## config.mk

```make
export PLATFORM = ihp-sg13g2
export DESIGN_NAME = std_sram_singleport_arbiter_flat
export DESIGN_NICKNAME = d
export VERILOG_FILES = /design/src/rtl/std_sram_singleport_arbiter_if.sv /design/src/rtl/std_sram_singleport_arbiter.sv /design/src/flat_wrapper.sv
export SDC_FILE = /design/constraint.sdc
export NUM_CORES = 1
export LEC_CHECK = 0
export BUFFER_PORTS_ARGS = -buffer_cell sg13g2_buf_4
export CELL_PAD_IN_SITES_DETAIL_PLACEMENT = 1
export CELL_PAD_IN_SITES_GLOBAL_PLACEMENT = 1
export CORE_AREA = 18 18 81 84
export DETAILED_ROUTE_END_ITERATION = 16
export DIE_AREA = 0 0 99 102
export HOLD_SLACK_MARGIN = 0.05
export PLACE_DENSITY = 0.6
export SKIP_CTS_REPAIR_TIMING = 1
export SLEW_MARGIN = 20
export SYNTH_ARGS = -nofsm -noshare
export SYNTH_HDL_FRONTEND = slang
export SYNTH_HIERARCHICAL = 1
export SYNTH_SLANG_ARGS = --single-unit
```

## constraint.sdc

```tcl
create_clock -name clk -period 1.33 [get_ports clk]
set_input_delay 0 -clock clk [delete_from_list [all_inputs] [get_ports clk]]
set_output_delay 0 -clock clk [all_outputs]
set_load 0.05 [all_outputs]
```

## src/rtl/std_sram_singleport_arbiter_if.sv

```systemverilog
// std_sram_singleport_arbiter_if: one requester's request/grant/read-return bundle
interface std_sram_singleport_arbiter_if #(
  parameter int ADDR_WIDTH = 1,
  parameter int DATA_WIDTH = 1
);
  logic req;
  logic we;
  logic lock;
  logic [ADDR_WIDTH-1:0] addr;
  logic [DATA_WIDTH-1:0] wdata;
  logic gnt;
  logic rvalid;
  logic [DATA_WIDTH-1:0] rdata;
  modport master(output req, we, lock, addr, wdata, input gnt, rvalid, rdata);
  modport slave(input req, we, lock, addr, wdata, output gnt, rvalid, rdata);
endinterface

```

## src/rtl/std_sram_singleport_arbiter.sv

```systemverilog
// std_sram_singleport_arbiter: two-port round-robin/lock arbiter over one single-port SRAM
// Define STD_SRAM_ARBITER_FIXED_PRIORITY_EN to make port 0 win every tie.
module std_sram_singleport #(
  parameter int ADDR_WIDTH = 1,
  parameter int DATA_WIDTH = 1
) (
  input  logic                  clk,
  input  logic                  en,
  input  logic                  we,
  input  logic [ADDR_WIDTH-1:0] addr,
  input  logic [DATA_WIDTH-1:0] din,
  output logic [DATA_WIDTH-1:0] dout
);
  logic [DATA_WIDTH-1:0] mem [2**ADDR_WIDTH];
  always_ff @(posedge clk) begin
    if (en) begin
      if (we) mem[addr] <= din;
      else dout <= mem[addr];
    end
  end
endmodule

module std_sram_singleport_arbiter #(
  parameter int ADDR_WIDTH = 1,
  parameter int DATA_WIDTH = 1
) (
  input logic clk,
  input logic resetn,
  std_sram_singleport_arbiter_if.slave p0,
  std_sram_singleport_arbiter_if.slave p1
);
  typedef enum logic [1:0] {NONE, OWN0, OWN1} lock_t;
  lock_t lock_q, lock_d;
  logic last_gnt;
  logic sel1;
  logic [1:0] rv_q;
  logic [DATA_WIDTH-1:0] hold0, hold1, dout;
  logic en, we;
  logic [ADDR_WIDTH-1:0] addr;
  logic [DATA_WIDTH-1:0] din;
  // sel1: which port wins when both request; a held lock overrides the tie-break
  always_comb begin
`ifdef STD_SRAM_ARBITER_FIXED_PRIORITY_EN
    sel1 = (lock_q == OWN1) && p1.req;
`else
    sel1 = ((lock_q == OWN1) && p1.req) ? 1'b1 :
           ((lock_q == OWN0) && p0.req) ? 1'b0 : !last_gnt;
`endif
  end
  assign p0.gnt = resetn & p0.req & !(p1.req & sel1);
  assign p1.gnt = resetn & p1.req & !(p0.req & !sel1);
  always_comb begin
    lock_d = NONE;
    lock_d = (p0.gnt && p0.lock) ? OWN0 : (p1.gnt && p1.lock) ? OWN1 : NONE;
  end
  assign en   = p0.gnt | p1.gnt;
  assign we   = p1.gnt ? p1.we : p0.we;
  assign addr = p1.gnt ? p1.addr : p0.addr;
  assign din  = p1.gnt ? p1.wdata : p0.wdata;
  std_sram_singleport #(.ADDR_WIDTH(ADDR_WIDTH), .DATA_WIDTH(DATA_WIDTH)) u_sram (
    .clk(clk), .en(en), .we(we), .addr(addr), .din(din), .dout(dout)
  );
  always_ff @(posedge clk) begin
    if (!resetn) begin
      lock_q   <= NONE;
      last_gnt <= 1'b1;
      rv_q     <= '0;
      hold0    <= '0;
      hold1    <= '0;
    end else begin
      lock_q <= lock_d;
      if (en) last_gnt <= p1.gnt;
      rv_q <= {p1.gnt & !p1.we, p0.gnt & !p0.we};
      if (rv_q[0]) hold0 <= dout;
      if (rv_q[1]) hold1 <= dout;
    end
  end
  // dout is shared, so each port shows it only in its own response cycle and its hold copy otherwise
  assign p0.rvalid = rv_q[0];
  assign p1.rvalid = rv_q[1];
  assign p0.rdata  = rv_q[0] ? dout : hold0;
  assign p1.rdata  = rv_q[1] ? dout : hold1;
endmodule

```

## src/flat_wrapper.sv

```systemverilog
// flat-port wrapper written by rule: the top's interface ports become plain ports
module std_sram_singleport_arbiter_flat 
#(
  parameter int ADDR_WIDTH = 1,
  parameter int DATA_WIDTH = 1
)
  (clk, resetn, p0_req, p0_we, p0_lock, p0_addr, p0_wdata, p0_gnt, p0_rvalid, p0_rdata, p1_req, p1_we, p1_lock, p1_addr, p1_wdata, p1_gnt, p1_rvalid, p1_rdata);
  std_sram_singleport_arbiter_if #(.ADDR_WIDTH(ADDR_WIDTH), .DATA_WIDTH(DATA_WIDTH)) p0_i ();
  std_sram_singleport_arbiter_if #(.ADDR_WIDTH(ADDR_WIDTH), .DATA_WIDTH(DATA_WIDTH)) p1_i ();
  input logic clk;
  input logic resetn;
  input wire logic [$bits(p0_i.req)-1:0] p0_req;
  input wire logic [$bits(p0_i.we)-1:0] p0_we;
  input wire logic [$bits(p0_i.lock)-1:0] p0_lock;
  input wire logic [$bits(p0_i.addr)-1:0] p0_addr;
  input wire logic [$bits(p0_i.wdata)-1:0] p0_wdata;
  output wire logic [$bits(p0_i.gnt)-1:0] p0_gnt;
  output wire logic [$bits(p0_i.rvalid)-1:0] p0_rvalid;
  output wire logic [$bits(p0_i.rdata)-1:0] p0_rdata;
  input wire logic [$bits(p1_i.req)-1:0] p1_req;
  input wire logic [$bits(p1_i.we)-1:0] p1_we;
  input wire logic [$bits(p1_i.lock)-1:0] p1_lock;
  input wire logic [$bits(p1_i.addr)-1:0] p1_addr;
  input wire logic [$bits(p1_i.wdata)-1:0] p1_wdata;
  output wire logic [$bits(p1_i.gnt)-1:0] p1_gnt;
  output wire logic [$bits(p1_i.rvalid)-1:0] p1_rvalid;
  output wire logic [$bits(p1_i.rdata)-1:0] p1_rdata;
  assign p0_i.req = p0_req;
  assign p0_i.we = p0_we;
  assign p0_i.lock = p0_lock;
  assign p0_i.addr = p0_addr;
  assign p0_i.wdata = p0_wdata;
  assign p0_gnt = p0_i.gnt;
  assign p0_rvalid = p0_i.rvalid;
  assign p0_rdata = p0_i.rdata;
  assign p1_i.req = p1_req;
  assign p1_i.we = p1_we;
  assign p1_i.lock = p1_lock;
  assign p1_i.addr = p1_addr;
  assign p1_i.wdata = p1_wdata;
  assign p1_gnt = p1_i.gnt;
  assign p1_rvalid = p1_i.rvalid;
  assign p1_rdata = p1_i.rdata;
  std_sram_singleport_arbiter #(.ADDR_WIDTH(ADDR_WIDTH), .DATA_WIDTH(DATA_WIDTH)) u_core (.clk(clk), .resetn(resetn), .p0(p0_i), .p1(p1_i));
endmodule
```

==> results of run 1 <==
==> final cells by class <==
class | instances | area, µm²
clock buffer | 3 | 27.2
sequential | 10 | 490
timing repair buffer | 25 | 368
inverter | 1 | 5.44
multi-input combinational | 31 | 370
tie | 10 | 72.6
fill | 285 | 2680
==> worst reg2reg max path, stage by stage, from the launching register on <==
cell	delay [ns]
dfrbpq_1	0.19
nand2b_1	0.10
a221oi_1	0.28
mux2_1	0.25
nand3b_1	0.12
mux2_1	0.14
==> kinds of logic (layout without fill, tap and decap cells) <==
| kind of cell | count (synthesis) | count (layout) | share of synthesized area |
|---|---|---|---|
| AND/OR/NAND/NOR | 16 | 16 | 0.164 |
| flip-flops | 10 | 10 | 0.548 |
| multiplexers | 9 | 9 | 0.183 |
| AO/OA/AOI/OAI | 6 | 6 | 0.0669 |
| other | 2 | 10 | 0.0162 |
| buffers and inverters | 2 | 29 | 0.0223 |
==> registers in the layout, summed over array words and instances, names as in the netlist <==
register,flops
u_core/u_sram/dout,1
u_core/rv_q,2
u_core/hold0,1
u_core/hold1,1
u_core/last_gnt,1
u_core/lock_q,2
u_core/u_sram/mem,2
==> how the worst min path moves through the flow <==
| stage | start | end | slack, ns | cells after the start |
|---|---|---|---|---|
| 2_1_floorplan | p1_we | u_core/rv_q[1] | 0.05 | 1 |
| 3_3_place_gp | p1_we | u_core/rv_q[1] | 0.14 | 2 |
| 3_5_place_dp | p1_we | u_core/rv_q[1] | 0.13 | 2 |
| 4_1_cts | p1_we | u_core/rv_q[1] | -0.04 | 2 |
| 5_1_grt | p0_wdata | u_core/u_sram/mem[0] | 0.15 | 3 |
| 6_report | p0_req | u_core/last_gnt | 0.15 | 4 |
==> through the flow <==
stage	area [µm²]	utilization	total power (µW)	setup WS (ns)
final	1330	0.333	712	0.125
after global routing	1330	0.333	747	0.0247
after CTS	1220	0.304	708	0.108
after detailed placement	1190	0.297	601	0.126
after global placement	1190	0.297	598	0.184
after floorplan	953	-	550	0.205
==> report_power, final <==
group          internal [µW]  total [µW]  switching (µW)
registers                456         472            15.8
logic                   75.8         132            55.9
clock network           45.0         108            63.2
total                    577         712             135
==> metal layers <==
layer | vias to the layer above | routed length [µm]
Metal5 | - | 0
Metal4 | 0 | 0
Metal2 | 175 | 963
Metal1 | 222 | -
Metal3 | 0 | 830
==> cells in the final DEF, fill, tap and decap left out <==
cell           synthesis  final
nand2b_1               1      1
or2_1                  1      1
buf_1                  0      1
a21oi_1                3      3
nand3b_1               2      2
buf_2                  0      3
o21ai_1                2      2
and2_1                 4      4
dlygate4sd3_1          0      7
tiehi                  2     10
dfrbpq_1              10     10
inv_1                  1      1
buf_4                  1     17
a221oi_1               1      1
nand3_1                2      2
mux2_1                 9      9
nand2_1                3      3
nor2b_1                3      3
==> results.cfg, run 1 <==
[cts]
numCtsBuffers = 3
clock_latency_ns = 0.16
h-tree-depth = 1
cts_buffer_depth = 2
cts_tree = built
clkSinkCount = 10
cts-root-buf = buf_2
clk_pin_slew_ns = 0.06

[detailed_routing]
wire_per_inst_um = 22.4
drt_pass1_iterations = 4
post-route-drc-count = 0
via_per_inst = 4.96
ant_nets = 0
routed-via-count = 397
drt_iter0_markers = 36
drt-total-wl_um = 1790

[floorplan]
start_util = 0.223
taps = 0
boundaryPins = 18
rows = 17
die_y_um = 102
core_um2 = 4010
dieArea_um2 = 10100
fp.dieW_um = 99

[setup_path]
rr_worst_depth = 5
cp_data_required_time_ns = 1.38
r2r_setup_slack_ns = 0.13
cp_slowest_cell = a221oi_1
worstSetupStartpointType = register
arrival_ns = 1.25
path_class = register to register
timing.rr.end = u_core/u_sram/mem[0]
cpMostUsedCell = mux2_1
path_cells = nand2b_1, a221oi_1, mux2_1, nand3b_1, mux2_1
cp.depth = 5
worst-path-buf-inv = 0
worstReg2RegStart = u_core/lock_q[0]
critPathCaptureType = register
cp-startpoint = u_core/lock_q[0]
worst_path_dominant_cell_family = multiplexers
max_stage_delay_ns = 0.28
critPathMaxFanout = 4
endpoint = u_core/u_sram/mem[0]

[pwr]
p_leak_uw = 0.171
ir_drop_uv = 1780
power_density_nw_per_um2 = 534

[sta]
rsz0062_at_grt = no
setup_violations = 0
drv_fanout = 0
relSlewSlack = 0.882
timing.final.crit_share = 0.906
slew_viol_final = 0
hold_viol = 0
finClkSkew_ns = 0.000727
hold_ws_ns = 0.149
tightest_slew_ns = 0.297
fin_setup_tns_ns = 0
max_freq_mhz = 830
post-route-min-period_ns = 1.20

[yosys]
syn_inst = 45
synth.area.top_cells = dfrbpq_1 (55%), mux2_1 (18%), and2_1 (4.1%), a21oi_1 (3.0%), nor2b_1 (3.0%)
yosysMostFrequentCell = dfrbpq_1
syn_avg_cell_area_um2 = 19.9
yosysTopAreaCell = dfrbpq_1
yosys-top-cells-count = dfrbpq_1 (10), mux2_1 (9), and2_1 (4)
ys_seq_area_frac = 0.548
synth_seq_cells = 10
synth_top_area_frac = 0.548
synth_cell_types = 15
synth_area_um2 = 894
yosys_warnings = 5
synth_ff_type = dfrbpq_1

[global_route]
antenna_found_initial = 0
busiest_layer = Metal2
grt_pass1_vias = 414
metal4_usage = 0
grt_usage = 0.0273
metal2_usage = 0.0654
use_metal3 = 0.0457
grt_max_degree = 8
grt_first_pass_wirelength_um = 2790
grt_overflow_total = 0

[finish]
drive_gt1_frac = 0.250
num_antenna_cells = 0
nets = 94
area_growth_pct = 49.1
layoutNonFillerInstCount = 80

[hold_path]
holdCritPathClass = input port to register

[flow_run]
drv_cap = 0

[placement]
port-buffer-count = 17
post-place-cells = 70
gp_congestion = 0.478
dp_hpwl_um = 1460

[outcome]
status = completed
No activity file was read; power rests on OpenSTA's default activity.
==> run 2: changes to the inputs <==
Settings changed: REMOVE_ABC_BUFFERS set to 1.
==> results.cfg, run 2 (synthesis gave the netlist of run 1 again) <==
[outcome]
status = completed

[pwr]
p_switching_uw = 129
p_leak_uw = 0.169
intPower_uw = 578
pwr-share-comb = 0.187
power_density_nw_per_um2 = 524
seqPwrFrac = 0.666
p_clk_frac = 0.147
p_sw_frac = 0.183
ir_drop_uv = 1500

[cts]
cts_buffer_depth = 2
numCtsBuffers = 3
cts_tree = built
cts-root-buf = buf_2
clock_latency_ns = 0.15
clk_pin_slew_ns = 0.06
h-tree-depth = 1
clkSinkCount = 10

[placement]
gp_congestion = 0.480
dpl_cell_area_um2 = 1200
port-buffer-count = 17
place_ws_ns = 0.107
post-place-cells = 71

[setup_path]
arrival_ns = 1.20
timing.rr.end = u_core/u_sram/mem[0]
worstReg2RegStart = u_core/lock_q[0]
r2r_setup_slack_ns = 0.19
cp_data_required_time_ns = 1.37
critPathCaptureType = register
endpoint = u_core/u_sram/mem[0]
critPathMaxFanout = 7
cp-startpoint = resetn
worstSetupStartpointType = input port
rr_worst_depth = 6
path_class = input port to register

[detailed_routing]
via_per_inst = 5.02
wire_per_inst_um = 21.1
routed-via-count = 412
ant_nets = 0
post-route-drc-count = 0
drt_iter0_markers = 12
drt_pass1_iterations = 4
drt-total-wl_um = 1730

[floorplan]
die_y_um = 102
start_util = 0.223
core_um2 = 4010
boundaryPins = 18
taps = 0
fp.dieW_um = 99
rows = 17
dieArea_um2 = 10100

[finish]
nets = 96
drive_gt1_frac = 0.256
top_regs = u_core/lock_q (2), u_core/rv_q (2), u_core/u_sram/mem (2)
n_fill_cell = 287
layoutNonFillerInstCount = 82
fin_area_um2 = 1350
final_util = 0.337
area_growth_pct = 50.9
final_cell_mix = buf_4 (17), dfrbpq_1 (10), tiehi (10)
num_antenna_cells = 0
final_common_cell = buf_4

[global_route]
grt_first_pass_wirelength_um = 2730
grt_max_degree = 8
grt_pass1_vias = 433
grt_usage = 0.0261
grt_overflow_total = 0
antenna_found_initial = 0

[sta]
slew_viol_final = 0
tightest_slew_ns = 0.165
finClkSkew_ns = 0.000698
post-route-min-period_ns = 1.15
rsz0062_at_grt = no
hold_ws_ns = 0.160
fin_ws_ns = 0.177
timing.final.crit_share = 0.867
relSlewSlack = 0.934
max_freq_mhz = 867
hold_viol = 0
drv_fanout = 0
setup_violations = 0

[hold_path]
holdCritPathClass = input port to register
hold_path_depth = 4

[flow_run]
drv_cap = 0
## run 2: cell count changes in the layout (fill, tap and decap cells not counted)
| cell | before | now |
|---|---|---|
| buf_1 | 1 | 2 |
| buf_2 | 3 | 4 |
## run 2: power groups by stage
stage | Sequential, µW | Clock, µW | Combinational [µW]
after floorplan | 477 | 0 | 72.3
after global placement | 479 | 0 | 119
after detailed placement | 480 | 0 | 120
after CTS | 472 | 109 | 120
after global routing | 475 | 126 | 146
final | 471 | 104 | 132
## run 2: stage by stage
stage               setup TNS [ns]  total power (µW)
floorplan                    -1.01               549
global placement                 0               599
detailed placement               0               599
CTS                              0               702
global route                     0               747
finish                           0               708
## run 2: per-layer routing
metal   vias up  routed length [µm]  track usage
Metal1      227                   -            -
Metal5        -                   0            0
Metal2      183                 869       0.0559
Metal4        0                   5            0
Metal3        2                 856       0.0487
## run 2: worst min path at each step
stage	start	to
6_report	p0_req	u_core/last_gnt
5_1_grt	p1_wdata	u_core/u_sram/mem[1]
4_1_cts	p1_we	u_core/rv_q[1]
3_5_place_dp	p1_we	u_core/rv_q[1]
3_3_place_gp	p1_we	u_core/rv_q[1]
2_1_floorplan	p1_we	u_core/rv_q[1]
## run 2: layout make-up
| type | instances | area (µm²) | share of cell area |
|---|---|---|---|
| inverter | 1 | 5.44 | 0.00403 |
| clock buffer | 3 | 27.2 | 0.0202 |
| multi-input combinational | 31 | 370 | 0.274 |
| sequential | 10 | 490 | 0.363 |
| tie | 10 | 72.6 | 0.0538 |
| timing repair buffer | 27 | 385 | 0.285 |
## run 2: critical path, cell delays in order
cell and delay (ns):
dlygate4sd3_1 0.35, buf_4 0.11, nand2_1 0.05, a221oi_1 0.09, buf_2 0.13, mux2_1 0.20
nand3b_1 0.12, mux2_1 0.14
